==> src/rtl/ipsxe_floating_point_apm_share_arb_v1_0.sv <==
// Shares one pipelined APM post-add slice between NUM_REQ requesters: grant, register operands, track tags, return results.
// Optional IPSXE_FLOATING_POINT_APM_ARB_RR_EN selects round-robin arbitration; fixed lowest-index priority otherwise.
module ipsxe_floating_point_apm_share_arb_v1_0 #(
  parameter int NUM_REQ     = 4,
  parameter int X_WIDTH     = 4,
  parameter int Z_WIDTH     = 10,
  parameter int P_WIDTH     = 10,
  parameter int APM_LATENCY = 1
) (
  input  logic                         i_clk,
  input  logic                         i_rst,
  input  logic [NUM_REQ-1:0]           i_req_valid,
  output logic [NUM_REQ-1:0]           o_req_ready,
  input  logic [NUM_REQ*X_WIDTH-1:0]   i_req_x,
  input  logic [NUM_REQ*Z_WIDTH-1:0]   i_req_z,
  output logic [X_WIDTH-1:0]           o_apm_x,
  output logic [Z_WIDTH-1:0]           o_apm_z,
  input  logic [P_WIDTH-1:0]           i_apm_p,
  output logic [NUM_REQ-1:0]           o_rsp_valid,
  output logic [P_WIDTH-1:0]           o_rsp_data,
  output logic                         o_busy
);

  localparam int IDX_W  = (NUM_REQ > 1) ? $clog2(NUM_REQ) : 1;
  localparam int STAGES = APM_LATENCY + 1;

  logic [NUM_REQ-1:0]            gnt;
  logic [IDX_W-1:0]              gnt_idx;
  logic                          hs;
  int                            j;

  logic [X_WIDTH-1:0]            apm_x_q, apm_x_d;
  logic [Z_WIDTH-1:0]            apm_z_q, apm_z_d;
  logic [STAGES-1:0]             vld_pipe_q, vld_pipe_d;
  logic [STAGES-1:0][IDX_W-1:0]  idx_pipe_q, idx_pipe_d;
  logic [NUM_REQ-1:0]            rsp_valid_q, rsp_valid_d;
  logic [P_WIDTH-1:0]            rsp_data_q, rsp_data_d;

`ifdef IPSXE_FLOATING_POINT_APM_ARB_RR_EN
  logic [IDX_W-1:0]              ptr_q, ptr_d;
`endif

  // Grant scans from the priority start point; only valid requesters can win, so grant implies handshake.
  always_comb begin
    gnt     = '0;
    gnt_idx = '0;
    hs      = 1'b0;
    j       = 0;
    for (int k = 0; k < NUM_REQ; k++) begin
`ifdef IPSXE_FLOATING_POINT_APM_ARB_RR_EN
      j = int'(ptr_q) + k;
      if (j >= NUM_REQ) j = j - NUM_REQ;
`else
      j = k;
`endif
      if (!hs && i_req_valid[j]) begin
        hs      = 1'b1;
        gnt[j]  = 1'b1;
        gnt_idx = IDX_W'(j);
      end
    end
    if (i_rst) begin
      gnt = '0;
      hs  = 1'b0;
    end
  end

  always_comb begin
    apm_x_d     = apm_x_q;
    apm_z_d     = apm_z_q;
    vld_pipe_d  = '0;
    idx_pipe_d  = '0;
    rsp_valid_d = '0;
    rsp_data_d  = rsp_data_q;

    if (hs) begin
      apm_x_d = i_req_x[int'(gnt_idx)*X_WIDTH +: X_WIDTH];
      apm_z_d = i_req_z[int'(gnt_idx)*Z_WIDTH +: Z_WIDTH];
    end

    // Tag shift runs every cycle so latency stays fixed regardless of contention.
    vld_pipe_d[0] = hs;
    idx_pipe_d[0] = gnt_idx;
    for (int s = 1; s < STAGES; s++) begin
      vld_pipe_d[s] = vld_pipe_q[s-1];
      idx_pipe_d[s] = idx_pipe_q[s-1];
    end

    if (vld_pipe_q[STAGES-1]) begin
      rsp_data_d = i_apm_p;
      for (int k = 0; k < NUM_REQ; k++)
        rsp_valid_d[k] = (idx_pipe_q[STAGES-1] == IDX_W'(k));
    end
  end

`ifdef IPSXE_FLOATING_POINT_APM_ARB_RR_EN
  always_comb begin
    ptr_d = ptr_q;
    if (hs) ptr_d = (gnt_idx == IDX_W'(NUM_REQ-1)) ? '0 : gnt_idx + 1'b1;
  end

  always_ff @(posedge i_clk or posedge i_rst) begin
    if (i_rst) ptr_q <= '0;
    else       ptr_q <= ptr_d;
  end
`endif

  always_ff @(posedge i_clk or posedge i_rst) begin
    if (i_rst) begin
      apm_x_q     <= '0;
      apm_z_q     <= '0;
      vld_pipe_q  <= '0;
      idx_pipe_q  <= '0;
      rsp_valid_q <= '0;
      rsp_data_q  <= '0;
    end else begin
      apm_x_q     <= apm_x_d;
      apm_z_q     <= apm_z_d;
      vld_pipe_q  <= vld_pipe_d;
      idx_pipe_q  <= idx_pipe_d;
      rsp_valid_q <= rsp_valid_d;
      rsp_data_q  <= rsp_data_d;
    end
  end

  assign o_req_ready = gnt;
  assign o_apm_x     = apm_x_q;
  assign o_apm_z     = apm_z_q;
  assign o_rsp_valid = rsp_valid_q;
  assign o_rsp_data  = rsp_data_q;
  assign o_busy      = |vld_pipe_q;

endmodule

==> config.mk <==
export PLATFORM = asap7
export DESIGN_NAME = ipsxe_floating_point_apm_share_arb_v1_0
export DESIGN_NICKNAME = d
export VERILOG_FILES = /design/src/rtl/ipsxe_floating_point_apm_share_arb_v1_0.sv
export SDC_FILE = /design/constraint.sdc
export NUM_CORES = 1
export LEC_CHECK = 0
export BUFFER_PORTS_ARGS = -buffer_cell BUFx4_ASAP7_75t_R
export CAP_MARGIN = 15
export CORE_ASPECT_RATIO = 0.9
export CORE_MARGIN = 1.5
export CORE_UTILIZATION = 48
export CORNER = TC
export DETAILED_ROUTE_END_ITERATION = 16
export GPL_TIMING_DRIVEN = 0
export PLACE_DENSITY = 0.82
export SYNTH_ARGS = -nofsm -noshare
export SYNTH_HDL_FRONTEND = slang
export SYNTH_SLANG_ARGS = --single-unit
==> constraint.sdc <==
# times in ps, capacitances in fF
create_clock -name i_clk -period 240 [get_ports i_clk]
set_input_delay 12 -clock i_clk [delete_from_list [all_inputs] [get_ports i_clk]]
set_output_delay 12 -clock i_clk [all_outputs]
set_load 1 [all_outputs]
==> impl_metrics.yaml, run 1 <==
outcome:
  status: "completed"
power_and_ir_drop:
  power_frac_comb_pct: 35.8
  leakagePower_nw: 34.3
  p_clk_share_pct: 26.8
  switching_share_pct: 28.6
  ir_worst_vdd_v: 0.00276
  p_sw_mw: 0.123
  intPower_mw: 0.307
  p_per_area_mw_per_mm2: 9750
  p_total_mw: 0.429
  pwr-share-seq_pct: 37.4
die:
  die_x_um: 11.1
  initial_core_util_pct: 49.8
  die_y_um: 10.3
  die-area_sq_um: 114
  fp-row-count: 26
  io_pins: 105
  coreArea_sq_um: 56.5
synth:
  ys_ff_latch: 34
  synth_compound_area_share_pct: 22.9
  synthAdderAreaFrac_pct: 0
  syn_area_sq_um: 28.1
  yosysUniqueCellTypes: 20
  synth-seq-area-share_pct: 45.8
  synthXorXnorAreaFrac_pct: 0
  yosysWarnings: 1
  syn_inst: 209
  synth-simple-area-share_pct: 20.5
  synth_comb_area_leader: "compound AO/OA/AOI/OAI gates"
  postSynthAreaPerCell_sq_um: 0.135
grt:
  grt_overflow: 0
  grt_max_degree: 39
  track_usage_pct: 7.84
  grt_pass1_vias: 2449
  grt_pass1_wl_um: 1170
setup_path:
  ff2ff_setup_slack_ps: 63
  critical_path_required_ps: 228
  crit_arrival_ps: 206
  path_class: "reg -> out"
  cp-end-kind: "output pin"
  start_kind: "flop"
  critPathMaxFanout: 10
timing:
  worstMarginPinSlew_ps: 162
  rsz0062_at_grt: "no"
  fmax_ghz: 4.59
  period_needed_ps: 218
  hold_viol: 0
  whs_ps: 3.71
  setup_violations: 0
  slew_headroom_pct: 49.4
  finClkSkew_ps: 4.38
  finalCritPeriodShare_pct: 90.7
  slew_violations: 0
  tns_ps: 0
clocking:
  clock_path_buffers: 2
  clock_latency_ps: 52
  numCtsBuffers: 5
  clock-sinks: 34
  clock-root-buffer: "BUFx2"
  htreeDepth: 2
  cts_tree: "built"
  clkTransAtPathRegs_ps: 34
routing:
  ant_nets: 0
  drc_errors: 0
  m3_length_um: 318
  vias: 2428
  dr.max_layer_used: "M5"
  via_per_inst: 5.69
  wirelength_um: 724
  dr.pass1.iters: 3
  drtIter0Drc: 57
  wl_m4_um: 138
  route.detailed.wl_per_inst_um: 1.70
  wl_m2_um: 233
placed_design:
  port_buffers: 102
  dp_hpwl_um: 570
  gp_routability_congestion: 0.520
finish:
  multiInputGateArea_sq_um: 12.2
  antenna_cells: 0
  area_growth_pct: 56.6
  layout_common_cells: "102 x BUFx4, 40 x AND2x2, 38 x INVx1"
  final_common_cell: "BUFx4"
  fill_cells: 293
  drive_gt1_share_pct: 58.4
  regArea_sq_um: 12.9
  finalNetCount: 446
run:
  max-cap-violations: 0
worst_hold_path:
  hold_path_class: "in -> reg"
-- sequential cells by signal (all words and copies together), names as in the netlist --
signal,flops
o_apm_x,4
o_rsp_data,10
idx_pipe_d,2
idx_pipe_q,2
o_apm_z,10
vld_pipe_q,2
o_rsp_valid,4
-- power by group through the flow --
stage / registers, mW / logic, mW / clock network (mW)
floorplan: 0.164 / 0.0810 / 0
global placement: 0.165 / 0.146 / 0
detailed placement: 0.165 / 0.147 / 0
CTS: 0.161 / 0.153 / 0.116
global route: 0.162 / 0.161 / 0.121
finish: 0.161 / 0.154 / 0.115
-- per-stage QoR --
step	worst slack (ps)	instance area, sq um	cells	utilization (%)
2_1_floorplan	50.3	29.6	242	-
3_3_place_gp	-28.2	41.5	396	73.5
3_5_place_dp	-29.6	41.5	396	73.5
4_1_cts	20.2	43.9	425	77.7
5_1_grt	12.6	44.0	427	78.0
6_report	22.3	44.0	427	78.0
-- cell usage after synthesis --
cell type / instances / area, sq um
NOR2x1: 1 / 0.0875
BUFx6f: 3 / 0.437
OA21x2: 15 / 1.53
TIEHIx1: 1 / 0.0437
AO222x2: 13 / 2.27
AND2x2: 40 / 3.50
DFFASRHQNx1: 34 / 12.9
AND3x1: 6 / 0.525
BUFx2: 5 / 0.365
AO21x2: 1 / 0.102
INVx2: 1 / 0.0583
AO21x1: 25 / 2.19
AND4x1: 1 / 0.102
INVx1: 39 / 1.71
NAND2x1: 15 / 1.31
OA31x2: 1 / 0.219
OR3x1: 1 / 0.0875
AO32x1: 1 / 0.117
NOR2x2: 1 / 0.146
BUFx3: 5 / 0.437
-- final timing paths --
kind / startpoint / endpoint / cells past startpoint
min: i_req_x[2] / o_apm_x[2] / 3
min reg2reg: idx_pipe_d[3] / idx_pipe_q[3] / 1
max in group asynchronous: i_rst / o_rsp_data[1] / 3
max: vld_pipe_q[1] / o_busy / 3
min in group asynchronous: i_rst / o_apm_x[0] / 3
max reg2reg: vld_pipe_q[1] / o_rsp_data[0] / 3
-- worst max-delay path, cell delays in order (launching register included) --
cell	delay, ps
DFFASRHQNx1	73
BUFx2	39
NAND2x1	16
BUFx4	26
-- final cells by class --
type | instances | share of cell area (%)
flip-flops and latches | 34 | 29.3
multi-input cells | 121 | 27.7
repair buffers | 125 | 27.5
inverters | 40 | 4.04
well taps | 52 | 3.44
tie cells | 34 | 3.38
plain buffers | 13 | 2.81
clock buffers | 7 | 1.75
clock inverters | 1 | 0.166
-- kinds of logic after synthesis --
logic type | count (synthesis)
simple gates | 65
compound gates | 56
buf+inv | 53
flops | 34
other cells | 1
-- layer usage --
metal | GRT usage (%) | vias up
M3 | 14.2 | 186
M7 | 0 | -
M4 | 6.78 | 42
M5 | 2.92 | 0
M1 | - | 975
M6 | 0 | 0
M2 | 15.0 | 1225
-- timing repair --
item,CTS,global route
hold endpoints to repair,20,2
hold buffers,21,2
setup buffers,0,0
setup endpoints to repair,4,0
resized for setup,1,0
No activity file was read; power rests on OpenSTA's default activity.
==> run 2, diff against run 1 <==
==> config.mk (replaced) <==
export PLATFORM = asap7
export DESIGN_NAME = ipsxe_floating_point_apm_share_arb_v1_0
export DESIGN_NICKNAME = d
export VERILOG_FILES = /design/src/rtl/ipsxe_floating_point_apm_share_arb_v1_0.sv
export SDC_FILE = /design/constraint.sdc
export NUM_CORES = 1
export LEC_CHECK = 0
export CAP_MARGIN = 15
export CORE_ASPECT_RATIO = 1.25
export CORE_MARGIN = 1.5
export CORE_UTILIZATION = 55
export CORNER = TC
export DETAILED_ROUTE_END_ITERATION = 16
export DONT_BUFFER_PORTS = 1
export GPL_TIMING_DRIVEN = 0
export PLACE_DENSITY = 0.76
export SYNTH_ARGS = -nofsm -noshare
export SYNTH_HDL_FRONTEND = slang
export SYNTH_SLANG_ARGS = --single-unit
==> constraint.sdc (replaced) <==
# times in ps, capacitances in fF
create_clock -name i_clk -period 200 [get_ports i_clk]
set_input_delay 10 -clock i_clk [delete_from_list [all_inputs] [get_ports i_clk]]
set_output_delay 10 -clock i_clk [all_outputs]
set_load 1 [all_outputs]
==> run 2 against run 1 <==
Net effect:
- power up 7.3%
- cell count is 13% lower
- register-to-register slack worse by 58 ps
- worst hold slack worse by 0.22 ps
==> impl_metrics.yaml, run 2 (same netlist as run 1, synthesis figures left out) <==
outcome:
  status: "completed"
timing:
  setup_violations: 0
  worstMarginPinSlew_ps: 146
  finalCritPeriodShare_pct: 97.3
  whs_ps: 3.49
  finClkSkew_ps: 3.81
  hold_viol: 0
  period_needed_ps: 195
  rsz0062_at_grt: "no"
  slew_violations: 0
  slew_headroom_pct: 54.3
  fmax_ghz: 5.14
clocking:
  clock_path_buffers: 2
  numCtsBuffers: 5
  clock-root-buffer: "BUFx2"
  cts_setup_buffers: 0
  clkTransAtPathRegs_ps: 30
  cts_tree: "built"
  clock_latency_ps: 51
  htreeDepth: 2
  clock-sinks: 34
routing:
  wl_m2_um: 201
  dr.max_layer_used: "M5"
  route.detailed.wl_per_inst_um: 1.75
  drc_errors: 0
  ant_nets: 0
  via_per_inst: 5.91
  drtIter0Drc: 39
  vias: 2203
  dr.pass1.iters: 4
  m3_length_um: 290
  wirelength_um: 654
  wl_m4_um: 107
finish:
  finish.instance_area_sq_um: 36.8
  final_common_cell: "BUFx2"
  layout_common_cells: "75 x BUFx2, 40 x AND2x2, 38 x INVx1"
  fill_cells: 274
  area_growth_pct: 31.0
  drive_gt1_share_pct: 50.5
  finalNetCount: 386
  antenna_cells: 0
grt:
  track_usage_pct: 7.76
  grt_pass1_vias: 2160
  grt_overflow: 0
  grt_pass1_wl_um: 1040
  grt_max_degree: 35
power_and_ir_drop:
  ir_worst_vdd_v: 0.00305
  leakagePower_nw: 24.4
  p_per_area_mw_per_mm2: 12500
die:
  io_pins: 105
  initial_core_util_pct: 56.4
  fp-row-count: 29
  die-area_sq_um: 103
  coreArea_sq_um: 49.9
  die_x_um: 9.40
  die_y_um: 11.0
placed_design:
  dp_hpwl_um: 502
  port_buffers: 0
  gp_routability_congestion: 0.550
  dpl_cell_area_sq_um: 31.3
setup_path:
  cp-end-kind: "flop"
  critical_path_required_ps: 235
  path_class: "reg -> reg"
  ff2ff_setup_slack_ps: 5
  start_kind: "flop"
  crit_arrival_ps: 230
  critPathMaxFanout: 10
worst_hold_path:
  hold_path_class: "in -> reg"
run:
  max-cap-violations: 0
[run 2: cell count changes in the layout (fill, tap and decap cells not counted)]
cell	change
BUFx4	-102
BUFx2	+42
BUFx10	-1
BUFx3	+1
BUFx8	+1
INVx3	-1
[run 2: final timing paths]
path,startpoint,depth (start not counted),endpoint
min reg2reg,idx_pipe_d[2],1,idx_pipe_q[2]
min in group asynchronous,i_rst,3,o_apm_x[0]
max in group asynchronous,i_rst,3,o_apm_z[1]
max,vld_pipe_q[1],4,o_rsp_data[7]
max reg2reg,vld_pipe_q[1],4,o_rsp_data[7]
min,i_rst,4,o_apm_z[5]
[run 2: final cells by class]
class	instances	area, sq um	area share [%]
tie	34	1.49	4.04
inverter	40	1.78	4.83
timing repair buffer	65	4.74	12.9
multi-input combinational	121	12.2	33.1
clock buffer	8	0.816	2.22
sequential	34	12.9	35.0
buffer	13	1.25	3.40
tap	58	1.69	4.59
[run 2: power by group]
part           leakage, nW  internal (mW)  switching, mW
sequential            5.92          0.181         0.0118
clock                0.955         0.0677         0.0635
combinational         17.5         0.0761         0.0603
[run 2: per-layer routing]
| metal | GRT usage (%) | vias up |
|---|---|---|
| M1 | - | 855 |
| M2 | 13.9 | 1117 |
| M3 | 15.2 | 182 |
| M4 | 4.98 | 49 |
| M5 | 4.21 | 0 |
| M6 | 0 | 0 |
| M7 | 0 | - |
[run 2: metrics by stage]
| step | utilization, % | std cells | worst slack [ps] | power [mW] | setup TNS (ps) |
|---|---|---|---|---|---|
| 6_report | 73.8 | 373 | 5.37 | 0.460 | 0 |
| 5_1_grt | 73.8 | 373 | 0.190 | 0.476 | 0 |
| 4_1_cts | 73.8 | 373 | 6.82 | 0.460 | 0 |
| 3_5_place_dp | 62.7 | 300 | -16.1 | 0.305 | -37.6 |
| 3_3_place_gp | 62.7 | 300 | -16.4 | 0.304 | -38.1 |
| 2_1_floorplan | - | 242 | 14.3 | 0.294 | 0 |
[run 2: critical path, cell delays in order (launching register included)]
cell and delay (ps):
DFFASRHQNx1 74, INVx1 26, BUFx2 37, AO21x1 23
BUFx2 18
[run 2: what timing repair did]
| item | 4_1_cts | 5_1_grt |
|---|---|---|
| gates resized for setup | 1 | 1 |
| hold endpoints to repair | 59 | 0 |
| hold buffers | 65 | 0 |
| endpoints found under the setup margin | 4 | 1 |
